$ cat config.mk
export PLATFORM = ihp-sg13g2
export DESIGN_NAME = keypad_scanner
export DESIGN_NICKNAME = d
export VERILOG_FILES = /design/src/rtl/keypad_pkg.sv /design/src/rtl/kp_row_sync.sv /design/src/rtl/keypad_scanner.sv
export SDC_FILE = /design/constraint.sdc
export NUM_CORES = 1
export LEC_CHECK = 0
export BUFFER_PORTS_ARGS = -buffer_cell sg13g2_buf_2
export CORE_MARGIN = 20
export CORE_UTILIZATION = 50
export DETAILED_ROUTE_END_ITERATION = 8
export PLACE_DENSITY = 0.68
export SYNTH_ARGS = -nofsm -noshare
export SYNTH_HDL_FRONTEND = slang
export SYNTH_SLANG_ARGS = --single-unit
$ cat constraint.sdc
create_clock -name i_clk -period 3.8 [get_ports i_clk]
set_clock_uncertainty 0.2 [all_clocks]
set_input_delay 0.76 -clock i_clk [delete_from_list [all_inputs] [get_ports i_clk]]
set_output_delay 0.76 -clock i_clk [all_outputs]
set_load 0.005 [all_outputs]
$ cat src/rtl/keypad_pkg.sv
// Shared types and key map for the 4x4 keypad scanner.
// The decode turns a latched row pattern plus the driven column into a key classification.
package keypad_pkg;

  typedef enum logic [2:0] {
    SCAN     = 3'd0,
    PRESS_DB = 3'd1,
    EMIT     = 3'd2,
    WAIT_REL = 3'd3,
    REL_DB   = 3'd4
  } kp_state_t;

  localparam logic [3:0] KEY_CLEAR = 4'hE;  // '*'
  localparam logic [3:0] KEY_HASH  = 4'hF;  // '#'

  // Indexed by {row, col}
  localparam logic [0:15][3:0] KEY_MAP = {
    4'h1,      4'h2, 4'h3,     4'hA,
    4'h4,      4'h5, 4'h6,     4'hB,
    4'h7,      4'h8, 4'h9,     4'hC,
    KEY_CLEAR, 4'h0, KEY_HASH, 4'hD
  };

  typedef struct packed {
    logic       valid;
    logic       is_digit;
    logic       is_clear;
    logic [3:0] value;
  } key_dec_t;

  // valid only when exactly one row is pulled low
  function automatic key_dec_t key_decode(input logic [3:0] rows_n, input logic [1:0] col);
    key_dec_t   d;
    logic [1:0] row;
    logic [2:0] n_low;
    row   = 2'd0;
    n_low = 3'd0;
    for (int i = 0; i < 4; i++) begin
      if (!rows_n[i]) begin
        n_low = n_low + 3'd1;
        row   = i[1:0];
      end
    end
    d.value    = KEY_MAP[{row, col}];
    d.valid    = (n_low == 3'd1);
    d.is_digit = d.valid && (d.value <= 4'd9);
    d.is_clear = d.valid && (d.value == KEY_CLEAR);
    return d;
  endfunction

endpackage

$ cat src/rtl/kp_row_sync.sv
// Two-flop synchronizer for the asynchronous keypad row inputs.
// Resets to all-high so an idle keypad is seen during and after reset.
module kp_row_sync (
  input  logic       i_clk,
  input  logic       i_reset,
  input  logic [3:0] i_row_n,
  output logic [3:0] o_rows_s
);

  logic [3:0] r_meta;
  logic [3:0] r_sync;

  always_ff @(posedge i_clk or negedge i_reset) begin
    if (!i_reset) begin
      r_meta <= 4'b1111;
      r_sync <= 4'b1111;
    end else begin
      r_meta <= i_row_n;
      r_sync <= r_meta;
    end
  end

  assign o_rows_s = r_sync;

endmodule

$ cat src/rtl/keypad_scanner.sv
// 4x4 keypad scanner: column scan, press/release debounce, one-cycle enter/clear strobes.
// Strobes and digit are registered on entry to EMIT so digit is valid with enter.
module keypad_scanner
  import keypad_pkg::*;
#(
  parameter int SCAN_DIV     = 1000,
  parameter int DEBOUNCE_CYC = 20000
) (
  input  logic       i_clk,
  input  logic       i_reset,
  input  logic [3:0] i_row_n,
  output logic [3:0] o_col_n,
  output logic [3:0] o_digit,
  output logic       o_enter,
  output logic       o_clear,
  output logic       o_busy
);

  localparam int SW = $clog2(SCAN_DIV);
  localparam int DW = $clog2(DEBOUNCE_CYC);
  localparam logic [SW-1:0] SLOT_LAST = SW'(SCAN_DIV - 1);
  localparam logic [DW-1:0] DB_LAST   = DW'(DEBOUNCE_CYC - 1);

  logic [3:0]    w_rows_s;
  kp_state_t     r_state, w_state;
  logic [1:0]    r_col,   w_col;
  logic [SW-1:0] r_slot,  w_slot;
  logic [DW-1:0] r_db,    w_db;
  logic [3:0]    r_pat,   w_pat;
  logic [3:0]    r_digit, w_digit;
  logic          r_enter, w_enter;
  logic          r_clear, w_clear;
  logic          r_busy,  w_busy;
  key_dec_t      w_key;

  kp_row_sync u_sync (
    .i_clk    (i_clk),
    .i_reset  (i_reset),
    .i_row_n  (i_row_n),
    .o_rows_s (w_rows_s)
  );

  assign w_key = key_decode(r_pat, r_col);

  always_ff @(posedge i_clk or negedge i_reset) begin
    if (!i_reset) begin
      r_state <= SCAN;
      r_col   <= 2'd0;
      r_slot  <= '0;
      r_db    <= '0;
      r_pat   <= 4'b1111;
      r_digit <= 4'd0;
      r_enter <= 1'b0;
      r_clear <= 1'b0;
      r_busy  <= 1'b0;
    end else begin
      r_state <= w_state;
      r_col   <= w_col;
      r_slot  <= w_slot;
      r_db    <= w_db;
      r_pat   <= w_pat;
      r_digit <= w_digit;
      r_enter <= w_enter;
      r_clear <= w_clear;
      r_busy  <= w_busy;
    end
  end

  always_comb begin
    w_state = r_state;
    w_col   = r_col;
    w_slot  = r_slot;
    w_db    = r_db;
    w_pat   = r_pat;
    w_digit = r_digit;
    w_enter = 1'b0;
    w_clear = 1'b0;
    w_busy  = r_busy;
    case (r_state)
      SCAN: begin
        if (r_slot == SLOT_LAST) begin
          w_slot = '0;
          if (w_rows_s == 4'b1111) begin
            w_col = r_col + 2'd1;
          end else begin
            w_pat   = w_rows_s;
            w_busy  = 1'b1;
            w_db    = '0;
            w_state = PRESS_DB;
          end
        end else begin
          w_slot = r_slot + 1'b1;
        end
      end
      PRESS_DB: begin
        if (w_rows_s != r_pat) begin
          w_busy  = 1'b0;
          w_col   = r_col + 2'd1;
          w_slot  = '0;
          w_state = SCAN;
        end else if (r_db == DB_LAST) begin
          w_state = EMIT;
          if (w_key.valid && w_key.is_digit) begin
            w_enter = 1'b1;
            w_digit = w_key.value;
          end else if (w_key.valid && w_key.is_clear) begin
            w_clear = 1'b1;
          end
        end else begin
          w_db = r_db + 1'b1;
        end
      end
      EMIT: w_state = WAIT_REL;
      WAIT_REL: begin
        if (w_rows_s == 4'b1111) begin
          w_db    = '0;
          w_state = REL_DB;
        end
      end
      REL_DB: begin
        if (w_rows_s != 4'b1111) begin
          w_state = WAIT_REL;
        end else if (r_db == DB_LAST) begin
          w_busy  = 1'b0;
          w_col   = 2'd0;
          w_slot  = '0;
          w_state = SCAN;
        end else begin
          w_db = r_db + 1'b1;
        end
      end
      default: w_state = SCAN;
    endcase
  end

  assign o_col_n = ~(4'b0001 << r_col);
  assign o_digit = r_digit;
  assign o_enter = r_enter;
  assign o_clear = r_clear;
  assign o_busy  = r_busy;

endmodule

==> results of run 1 <==
==> path summary, 6_finish.rpt <==
check	from	end
max	u_sync.o_rows_s[3]	r_slot[1]
min	u_sync.r_meta[1]	u_sync.o_rows_s[1]
max reg2reg	u_sync.o_rows_s[3]	r_slot[1]
min reg2reg	u_sync.r_meta[1]	u_sync.o_rows_s[1]
max in group asynchronous	i_reset	r_slot[7]
min in group asynchronous	i_reset	r_db[7]
==> final cells by class <==
cell class / instances / area (um^2)
flip-flops and latches: 49 / 2400
repair buffers: 35 / 292
multi-input cells: 215 / 2180
inverters: 28 / 152
fillers: 498 / 4110
clock inverters: 7 / 38.1
clock buffers: 9 / 131
==> cells by family after synthesis <==
group | synth area share
mux | 0.0445
buf+inv | 0.0642
compound gates | 0.140
flops | 0.491
simple gates | 0.239
xor+xnor | 0.0208
==> synthesized netlist by cell type <==
| cell | count |
|---|---|
| a21o_1 | 10 |
| nor4_1 | 5 |
| or3_1 | 1 |
| nor2b_1 | 4 |
| buf_4 | 2 |
| xor2_1 | 5 |
| nor2b_2 | 1 |
| nand2b_1 | 11 |
| buf_2 | 2 |
| or2_1 | 3 |
| nand4_1 | 7 |
| inv_1 | 28 |
| xnor2_1 | 2 |
| o21ai_1 | 25 |
| a221oi_1 | 1 |
| nor2_2 | 1 |
| nand3b_1 | 2 |
| nor2_1 | 17 |
| nand2_1 | 30 |
| nor3_1 | 10 |
| a22oi_1 | 10 |
| nand3_1 | 15 |
| and2_1 | 9 |
| nor3_2 | 1 |
| mux2_1 | 12 |
| buf_8 | 3 |
| and4_1 | 3 |
| and3_1 | 2 |
| buf_1 | 6 |
| nor4_2 | 1 |
| or4_1 | 4 |
| a21oi_1 | 23 |
| dfrbpq_1 | 49 |
==> routing by layer <==
layer,share of wire,vias to the layer above,global-route usage,wire (um)
Metal4,0.023,0,0,177
Metal5,0,-,0,0
Metal1,-,1169,-,-
Metal3,0.42,46,0.0871,3250
Metal2,0.55,949,0.145,4260
==> metrics by stage <==
step                       util  area (um^2)  total power [mW]
after floorplan               -         4890             0.704
after global placement    0.538         5000             0.714
after detailed placement  0.538         5000             0.715
after CTS                 0.558         5190             0.921
after global routing      0.558         5190             0.939
final                     0.558         5190             0.915
==> sequential cells by signal, summed over array words and instances, names as in the netlist <==
register	count
o_busy	1
o_clear	1
o_digit	4
o_enter	1
r_col	2
r_db	15
r_pat	4
r_slot	10
r_state	3
u_sync.o_rows_s	4
u_sync.r_meta	4
==> cells in the final DEF, fill, tap and decap left out <==
cell type / netlist / final
a21o_1: 10 / 10
a21oi_1: 23 / 23
a221oi_1: 1 / 1
a22oi_1: 10 / 10
and2_1: 9 / 9
and3_1: 2 / 2
and4_1: 3 / 3
buf_1: 6 / 18
buf_2: 2 / 16
buf_4: 2 / 9
dfrbpq_1: 49 / 49
dlygate4sd3_1: 0 / 1
inv_1: 28 / 35
mux2_1: 12 / 12
nand2_1: 30 / 30
nand2b_1: 11 / 11
nand3_1: 15 / 15
nand3b_1: 2 / 2
nand4_1: 7 / 7
nor2_1: 17 / 17
nor2_2: 1 / 1
nor2b_1: 4 / 4
nor2b_2: 1 / 1
nor3_1: 10 / 10
nor3_2: 1 / 1
nor4_1: 5 / 5
nor4_2: 1 / 1
o21ai_1: 25 / 25
or2_1: 3 / 3
or3_1: 1 / 1
or4_1: 4 / 4
xnor2_1: 2 / 2
xor2_1: 5 / 5
==> what timing repair did <==
item	CTS	global route
hold buffers	1	0
resized for setup	0	0
hold endpoints to repair	1	0
==> where the power goes <==
part	internal [mW]	total [mW]	switching, mW
combinational	0.00401	0.0124	0.00840
clock	0.0929	0.209	0.116
sequential	0.691	0.693	0.00154
==> metrics.txt, run 1 <==
CP top delay family simple AND/OR/NAND/NOR gates; R2R setup slack roughly 1.8 ns; CP arrival around 2.0 ns; max-fanout violation count 0; vias in the first global route 2166; Worst path max stage delay between 0.3 and 0.4 ns; initial antenna violation count 0; core outline area 9300 um^2; syn_nets about 310; number of max-cap violations 0; Clk pin slew, worst setup/hold paths ~0.050 ns; die area around 19000 um^2; Yosys Warn Count 1; register area share after synthesis 0.491; Non-Filler Instances about 340; routed len/inst 22.4 um; Crit. path cell count 7; Yosys cell types 33; vias roughly 2200; Setup crit start kind flip-flop; #FFs+latches synth 49; Syn Area/Cell ~16 um^2; final setup TNS 0 ns; Die Width between 100 and 150 um; post-synth top area share 0.491; Top Ports 17; drt initial violations a little over 80; synth top area cells dfrbpq_1, o21ai_1, nand2_1, mux2_1, a21oi_1; Crit-path slowest cell nor4_1; post-place setup slack around 1.8 ns; residual DRC count 0; final worst setup slack 1.77 ns; Clock Sinks between 40 and 50; setup violators final 0; Root Buffer buf_4; critical path class reg2reg; first-pass GRT wire length 12.7 mm; GRT Util Overall 0.0561; share of layout cells above drive strength 1 0.0845; row count 25; largest net degree at the start of global routing 9; worst reg-to-reg path cell count 7; Pleak between 200 and 300 nW; clk buf depth 2; Area Growth Syn to Fin 6.12%; post-layout min period roughly 2.0 ns; worst hold margin -0.000504 ns; Min-Delay Path Class reg2reg; CTS tree built; cell count after placement between 300 and 400; failing checks hold timing; Post-DP HPWL roughly 5.7 mm; global route overflow 0; Peak supply drop 1.22 mV; routed wire length about 7.7 mm; vias per inst between 6 and 7; IO Port Bufs 16; TritonCTS buffer count 9; drt first pass iters 4; post-CTS setup buffers 0; CP Buf/Inv Count 1; initial core utilization 0.526; RSZ-0062 raised after global routing no; Total Nets Final around 340; Die Y roughly 140 um; Final Hold Viols 1; actual slew at the worst max-slew pin around 0.43 ns; Max Clk Rate around 0.49 GHz; H-tree levels 3; crit-path cells nor4_1, nand2_1, or4_1, a221oi_1, buf_1, o21ai_1, a21o_1; Worst Setup End Kind flip-flop; TAP cells 0; Antenna Cells 0; worst skew pair latency about 0.23 ns; Post-DRT Antenna Nets 0; Max FO, Critical Path 8; Power Dens Cells 176 nW/um^2; status finished with violations; gp weighted congestion about 0.47; Worst Hold Depth 0; post-synth top area cell dfrbpq_1; Critical Path RT between 3 and 4 ns; Synth Instances slightly above 300; period utilization 0.535; Slew Viols, Final 0; mapped cell area just under 5000 um^2; Slew HR 0.829
Power figures use the tool's default switching activity.
==> run 2: changes to the inputs <==
==> constraint.sdc (replaced) <==
create_clock -name i_clk -period 1.95 [get_ports i_clk]
set_clock_uncertainty 0.2 [all_clocks]
set_input_delay 0.39 -clock i_clk [delete_from_list [all_inputs] [get_ports i_clk]]
set_output_delay 0.39 -clock i_clk [all_outputs]
set_load 0.005 [all_outputs]
==> run 2 against run 1 <==
The run now ends clean; via count up 2.4%; cell area up 3.0%; clock power up 93%; first-iteration DRC count up 41%; final cell count up 3.2%; critical path depth unchanged; sequential cell count unchanged; register-to-register slack worse by 1.6 ns; clock-buffer cell count unchanged; fmax up 13%; die area unchanged.
==> metrics.txt, run 2 (synthesized netlist as in run 1, its figures left out) <==
status finished clean (was finished with violations); actual slew at the worst max-slew pin 0.390 ns (was 0.430 ns); Pleak 273 nW (was 281 nW); post-layout min period 1.80 ns (was 2.03 ns); TritonCTS buffer count 9 (unchanged); Largest regs r_db x15, r_slot x10 (unchanged); Clk pin slew, worst setup/hold paths 0.05 ns (about the same); Root Buffer buf_4 (unchanged); vias 2216 (was 2164); cell count after placement 336 (was 326); first-pass GRT wire length 12.7 mm (about the same); worst skew pair latency 0.24 ns (was 0.23 ns); most frequent cells in the layout dfrbpq_1, inv_1, nand2_1, o21ai_1, a21oi_1 (unchanged); Antenna Cells 0 (unchanged); critical path endpoint r_col[0] (was r_slot[1]); setup violators final 0 (unchanged); die area 19300 um^2 (unchanged); clk buf depth 2 (unchanged); Area Growth Syn to Fin 9.35% (was 6.12%); Worst R2R Start r_db[11] (was u_sync.o_rows_s[3]); IO Port Bufs 16 (unchanged); core outline area 9300 um^2 (unchanged); Die Width 139 um (unchanged); final setup TNS 0 ns (unchanged); max FFs per register 15 (unchanged); gp weighted congestion 0.467 (was 0.468); RSZ-0062 raised after global routing no (unchanged); Slew Viols, Final 0 (unchanged); global route overflow 0 (unchanged); worst reg-to-reg path cell count 7 (unchanged); critical path class reg2reg (unchanged); initial antenna violation count 0 (unchanged); TAP cells 0 (unchanged); worst flop-to-flop path endpoint r_col[0] (was r_slot[1]); row count 25 (unchanged); worst setup path startpoint r_db[11] (was u_sync.o_rows_s[3]); Die Y 139 um (unchanged); Crit-path slowest cell a221oi_1 (was nor4_1); global routing Metal4 resource utilization 0.000241 (was 0); largest register by flop count r_db (unchanged); Worst path max stage delay 0.34 ns (was 0.39 ns); Worst Hold Depth 0 (unchanged); largest net degree at the start of global routing 9 (unchanged); drt initial violations 117 (was 83); R2R setup slack 0.15 ns (was 1.77 ns); Total Nets Final 355 (was 344); CTS tree built (unchanged); GRT Metal2 Usage 0.145 (about the same); WL Metal2 4.16 mm (was 4.26 mm); Non-Filler Instances 354 (was 343); most common cell after layout, fill and taps aside dfrbpq_1 (unchanged); routed len/inst 21.5 um (was 22.4 um); routed wire length 7.62 mm (was 7.69 mm); Max Clk Rate 0.554 GHz (was 0.492 GHz); Slew HR 0.844 (was 0.829); CP arrival 1.72 ns (was 1.96 ns); Worst Setup End Kind flip-flop (unchanged); Peak supply drop 3.54 mV (was 1.22 mV); period utilization 0.925 (was 0.535); vias per inst 6.26 (was 6.31); crit-path cells nor2b_1, nand4_1, or4_1, a221oi_1, buf_8, nand2_1, mux2_1 (was nor4_1, nand2_1, or4_1, a221oi_1, buf_1, o21ai_1, a21o_1); Metal3 Use GR 0.0885 (was 0.0871); share of layout cells above drive strength 1 0.0989 (was 0.0845); Max FO, Critical Path 8 (unchanged); drt first pass iters 4 (unchanged); max-fanout violation count 0 (unchanged); H-tree levels 3 (unchanged); Critical Path RT 1.87 ns (was 3.72 ns); Metal3 routed WL 3.31 mm (was 3.25 mm); Top Ports 17 (unchanged); vias in the first global route 2143 (was 2166); routed length on Metal4 147 um (was 177 um); GRT busiest layer Metal2 (unchanged); Setup crit start kind flip-flop (unchanged); number of max-cap violations 0 (unchanged); Post-DRT Antenna Nets 0 (unchanged); Power Dens Cells 333 nW/um^2 (was 176 nW/um^2); residual DRC count 0 (unchanged); Post-DP HPWL 5.63 mm (was 5.68 mm); Min-Delay Path Class reg2reg (unchanged); initial core utilization 0.526 (unchanged); Clock Sinks 49 (unchanged); Final Hold Viols 0 (was 1); GRT Util Overall 0.0567 (was 0.0561)
-- run 2: timing repair --
item	CTS	global route
resized for setup	0	0
hold buffers	2	0
hold endpoints to repair	2	0
setup buffers	0	0
-- run 2: final cells by class --
class                      count  area, um^2
sequential                    49        2400
timing repair buffer          46         450
fill                         494        3950
inverter                      28         152
clock inverter                 7        38.1
clock buffer                   9         131
multi-input combinational    215        2180
-- run 2: routing by layer --
metal | share of wire | vias to the layer above
Metal1 | - | 1184
Metal2 | 0.55 | 1002
Metal3 | 0.43 | 30
Metal4 | 0.019 | 0
Metal5 | 0 | -
-- run 2: how the worst min path moves through the flow --
stage | startpoint | end | slack [ns]
floorplan | u_sync.r_meta[0] | u_sync.o_rows_s[0] | -0.02
global placement | u_sync.r_meta[3] | u_sync.o_rows_s[3] | -0.02
detailed placement | u_sync.r_meta[3] | u_sync.o_rows_s[3] | -0.02
CTS | u_sync.r_meta[0] | u_sync.o_rows_s[0] | 0.004
global route | u_sync.r_meta[0] | u_sync.o_rows_s[0] | 0.009
finish | u_sync.r_meta[0] | u_sync.o_rows_s[0] | 0.001
-- run 2: where the power goes --
group | total [mW] | switching [mW] | internal, mW
combinational | 0.0264 | 0.0164 | 0.00992
sequential | 1.35 | 0.00296 | 1.35
clock | 0.404 | 0.223 | 0.181
total | 1.78 | 0.243 | 1.54
-- run 2: critical path, delay by kind of cell, from the launching register on --
family,cells,cell delay [ns]
AND/OR/NAND/NOR,4,0.60
AO/OA/AOI/OAI,1,0.34
flip-flops,1,0.25
buffers and inverters,1,0.18
multiplexers,1,0.13
-- run 2: through the flow --
step	setup WS (ns)	power [mW]	cell area (um^2)	util	hold WS, ns
3_3_place_gp	0.187	1.39	5150	0.553	-0.0160
2_1_floorplan	0.380	1.37	4890	-	-0.0164
5_1_grt	0.0316	1.83	5350	0.575	0.00947
6_report	0.145	1.78	5350	0.575	0.00139
4_1_cts	0.136	1.80	5350	0.575	0.00380
3_5_place_dp	0.158	1.39	5150	0.553	-0.0158
==> run 3: changes to the inputs <==
--- a/config.mk
+++ b/config.mk
@@ -10,6 +10,7 @@
 export CORE_UTILIZATION = 50
 export DETAILED_ROUTE_END_ITERATION = 8
 export PLACE_DENSITY = 0.68
+export SETUP_SLACK_MARGIN = 0.5
 export SYNTH_ARGS = -nofsm -noshare
 export SYNTH_HDL_FRONTEND = slang
 export SYNTH_SLANG_ARGS = --single-unit
==> run 3 against run 2 <==
Routed wire length is 26% higher; first-iteration DRC count grew 110%; hold slack gained 0.067 ns; non-clock buffer count grew 62; largest power group unchanged; final cell count up 18%.
==> metrics.txt, run 3 (synthesized netlist as in run 1, its figures left out) <==
design area 6060 um^2 (was 5350 um^2); GRT Util Overall 0.0645 (was 0.0567); Clk pin slew, worst setup/hold paths 0.05 ns (about the same); area of the multi-input gates 2310 um^2 (was 2180 um^2); post-layout min period 1.69 ns (was 1.80 ns); Max Clk Rate 0.592 GHz (was 0.554 GHz); vias per inst 6.19 (was 6.26); Post-DP Area 5090 um^2 (was 5150 um^2); Die Width 139 um (unchanged); routed wire length 9.59 mm (was 7.62 mm); largest net degree at the start of global routing 9 (unchanged); routed length on Metal4 663 um (was 147 um); Setup crit start kind flip-flop (unchanged); vias 2576 (was 2216); Reg area 2440 um^2 (was 2400 um^2); Power Dens Cells 296 nW/um^2 (was 333 nW/um^2); Worst Setup End Kind flip-flop (unchanged); RSZ-0062 raised after global routing yes (was no); CTS tree built (unchanged); Clk pwr share 0.226 (was 0.227); Pleak 241 nW (was 273 nW); largest register by flop count r_db (unchanged); Sw Pwr 0.247 mW (was 0.243 mW); Final Hold Viols 0 (unchanged); max FFs per register 15 (unchanged); residual DRC count 0 (unchanged); most frequent cells in the layout buf_1, buf_2, inv_1, dfrbpq_1, o21ai_1 (was dfrbpq_1, inv_1, nand2_1, o21ai_1, a21oi_1); max-fanout violation count 0 (unchanged); Min-Delay Path Class in2reg (was reg2reg); gp weighted congestion 0.479 (was 0.467); Slew HR 0.858 (was 0.844); global route overflow 0 (unchanged); Int Pwr 1.55 mW (was 1.54 mW); period utilization 0.866 (was 0.925); row count 25 (unchanged); final setup TNS 0 ns (unchanged); most common cell after layout, fill and taps aside buf_1 (was dfrbpq_1); initial core utilization 0.526 (unchanged); actual slew at the worst max-slew pin 0.357 ns (was 0.390 ns); initial antenna violation count 0 (unchanged); setup violators final 0 (unchanged); Root Buffer buf_4 (unchanged); Slew Viols, Final 0 (unchanged); WL Metal2 4.79 mm (was 4.16 mm); TAP cells 0 (unchanged); Largest regs r_db x15, r_slot x10 (unchanged); Peak supply drop 2.94 mV (was 3.54 mV); critical path class reg2reg (unchanged); worst skew pair latency 0.23 ns (was 0.24 ns); number of max-cap violations 0 (unchanged); CP arrival 1.61 ns (was 1.72 ns); Area Growth Syn to Fin 24.0% (was 9.35%); Max FO, Critical Path 5 (was 8); clk buf depth 2 (unchanged); Clock Sinks 49 (unchanged); first-pass GRT wire length 14.3 mm (was 12.7 mm); Metal3 routed WL 4.14 mm (was 3.31 mm); Critical Path RT 1.87 ns (about the same); drt first pass iters 4 (unchanged); TritonCTS buffer count 9 (unchanged); Antenna Cells 0 (unchanged); Sw Ratio 0.137 (was 0.136); die area 19300 um^2 (unchanged); Total Nets Final 417 (was 355); core outline area 9300 um^2 (unchanged); status finished clean (unchanged); combinational power share 0.019 (was 0.015); vias in the first global route 2439 (was 2143); Die Y 139 um (unchanged); routed len/inst 23.1 um (was 21.5 um); Filler cells 452 (was 494); share of layout cells above drive strength 1 0.262 (was 0.0989); H-tree levels 3 (unchanged); drt initial violations 244 (was 117); IO Port Bufs 16 (unchanged); sequential share of power 0.756 (was 0.758); Post-DP HPWL 5.95 mm (was 5.63 mm); Top Ports 17 (unchanged); Post-DRT Antenna Nets 0 (unchanged)
## run 3: cell type report
cell class                 instances  share of cell area
clock buffer                       9              0.0216
sequential                        49               0.403
inverter                          28              0.0251
timing repair buffer             108               0.164
clock inverter                     7             0.00629
multi-input combinational        215               0.381
## run 3: worst max-delay path, cell delays in order, from the launching register on
cell and delay, ns:
dfrbpq_1 0.21, and2_1 0.11, nand4_1 0.19, or4_1 0.25, a221oi_1 0.21, buf_2 0.16
buf_8 0.09, o21ai_1 0.05, a21o_1 0.11
## run 3: worst paths after layout
kind                                 start          endpoint  slack [ns]  cells past startpoint
worst max-delay path              r_db[10]         r_slot[5]        0.26                      8
worst min-delay path            i_row_n[0]  u_sync.r_meta[0]        0.07                      2
worst max register to register    r_db[10]         r_slot[5]        0.26                      8
worst min register to register      o_busy            o_busy        0.09                      2
max in group asynchronous          i_reset          r_pat[0]        0.89                      3
min in group asynchronous          i_reset           r_db[1]        0.19                      1
## run 3: layer usage
layer,vias to the layer above,global-route usage,share of wire
Metal1,1310,-,-
Metal5,-,0,0
Metal3,103,0.104,0.43
Metal4,0,0.00192,0.069
Metal2,1163,0.158,0.50
## run 3: timing repair
action | CTS | global route
pin swaps | 22 | 19
hold endpoints to repair | 4 | 0
resized for setup | 38 | 37
hold buffers | 4 | 0
cloned | 0 | 0
setup buffers | 36 | 28
setup endpoints to repair | 38 | 41
## run 3: stage by stage
stage                     total power, mW  setup slack (ns)  std cells  utilization  hold WS (ns)
after floorplan                      1.37             0.423        305            -       -0.0164
after global placement               1.39             0.165        332        0.547       -0.0147
after detailed placement             1.39             0.106        332        0.547       -0.0150
after CTS                            1.81             0.383        388        0.616        0.0484
after global routing                 1.84             0.127        416        0.652        0.0387
final                                1.79             0.261        416        0.652        0.0689
## run 3: power by group through the flow
stage / Clock (mW) / Combinational, mW / Sequential (mW)
6_report: 0.405 / 0.0339 / 1.36
5_1_grt: 0.451 / 0.0368 / 1.35
4_1_cts: 0.419 / 0.0329 / 1.35
3_5_place_dp: 0 / 0.0248 / 1.37
3_3_place_gp: 0 / 0.0246 / 1.37
2_1_floorplan: 0 / 0.00420 / 1.37
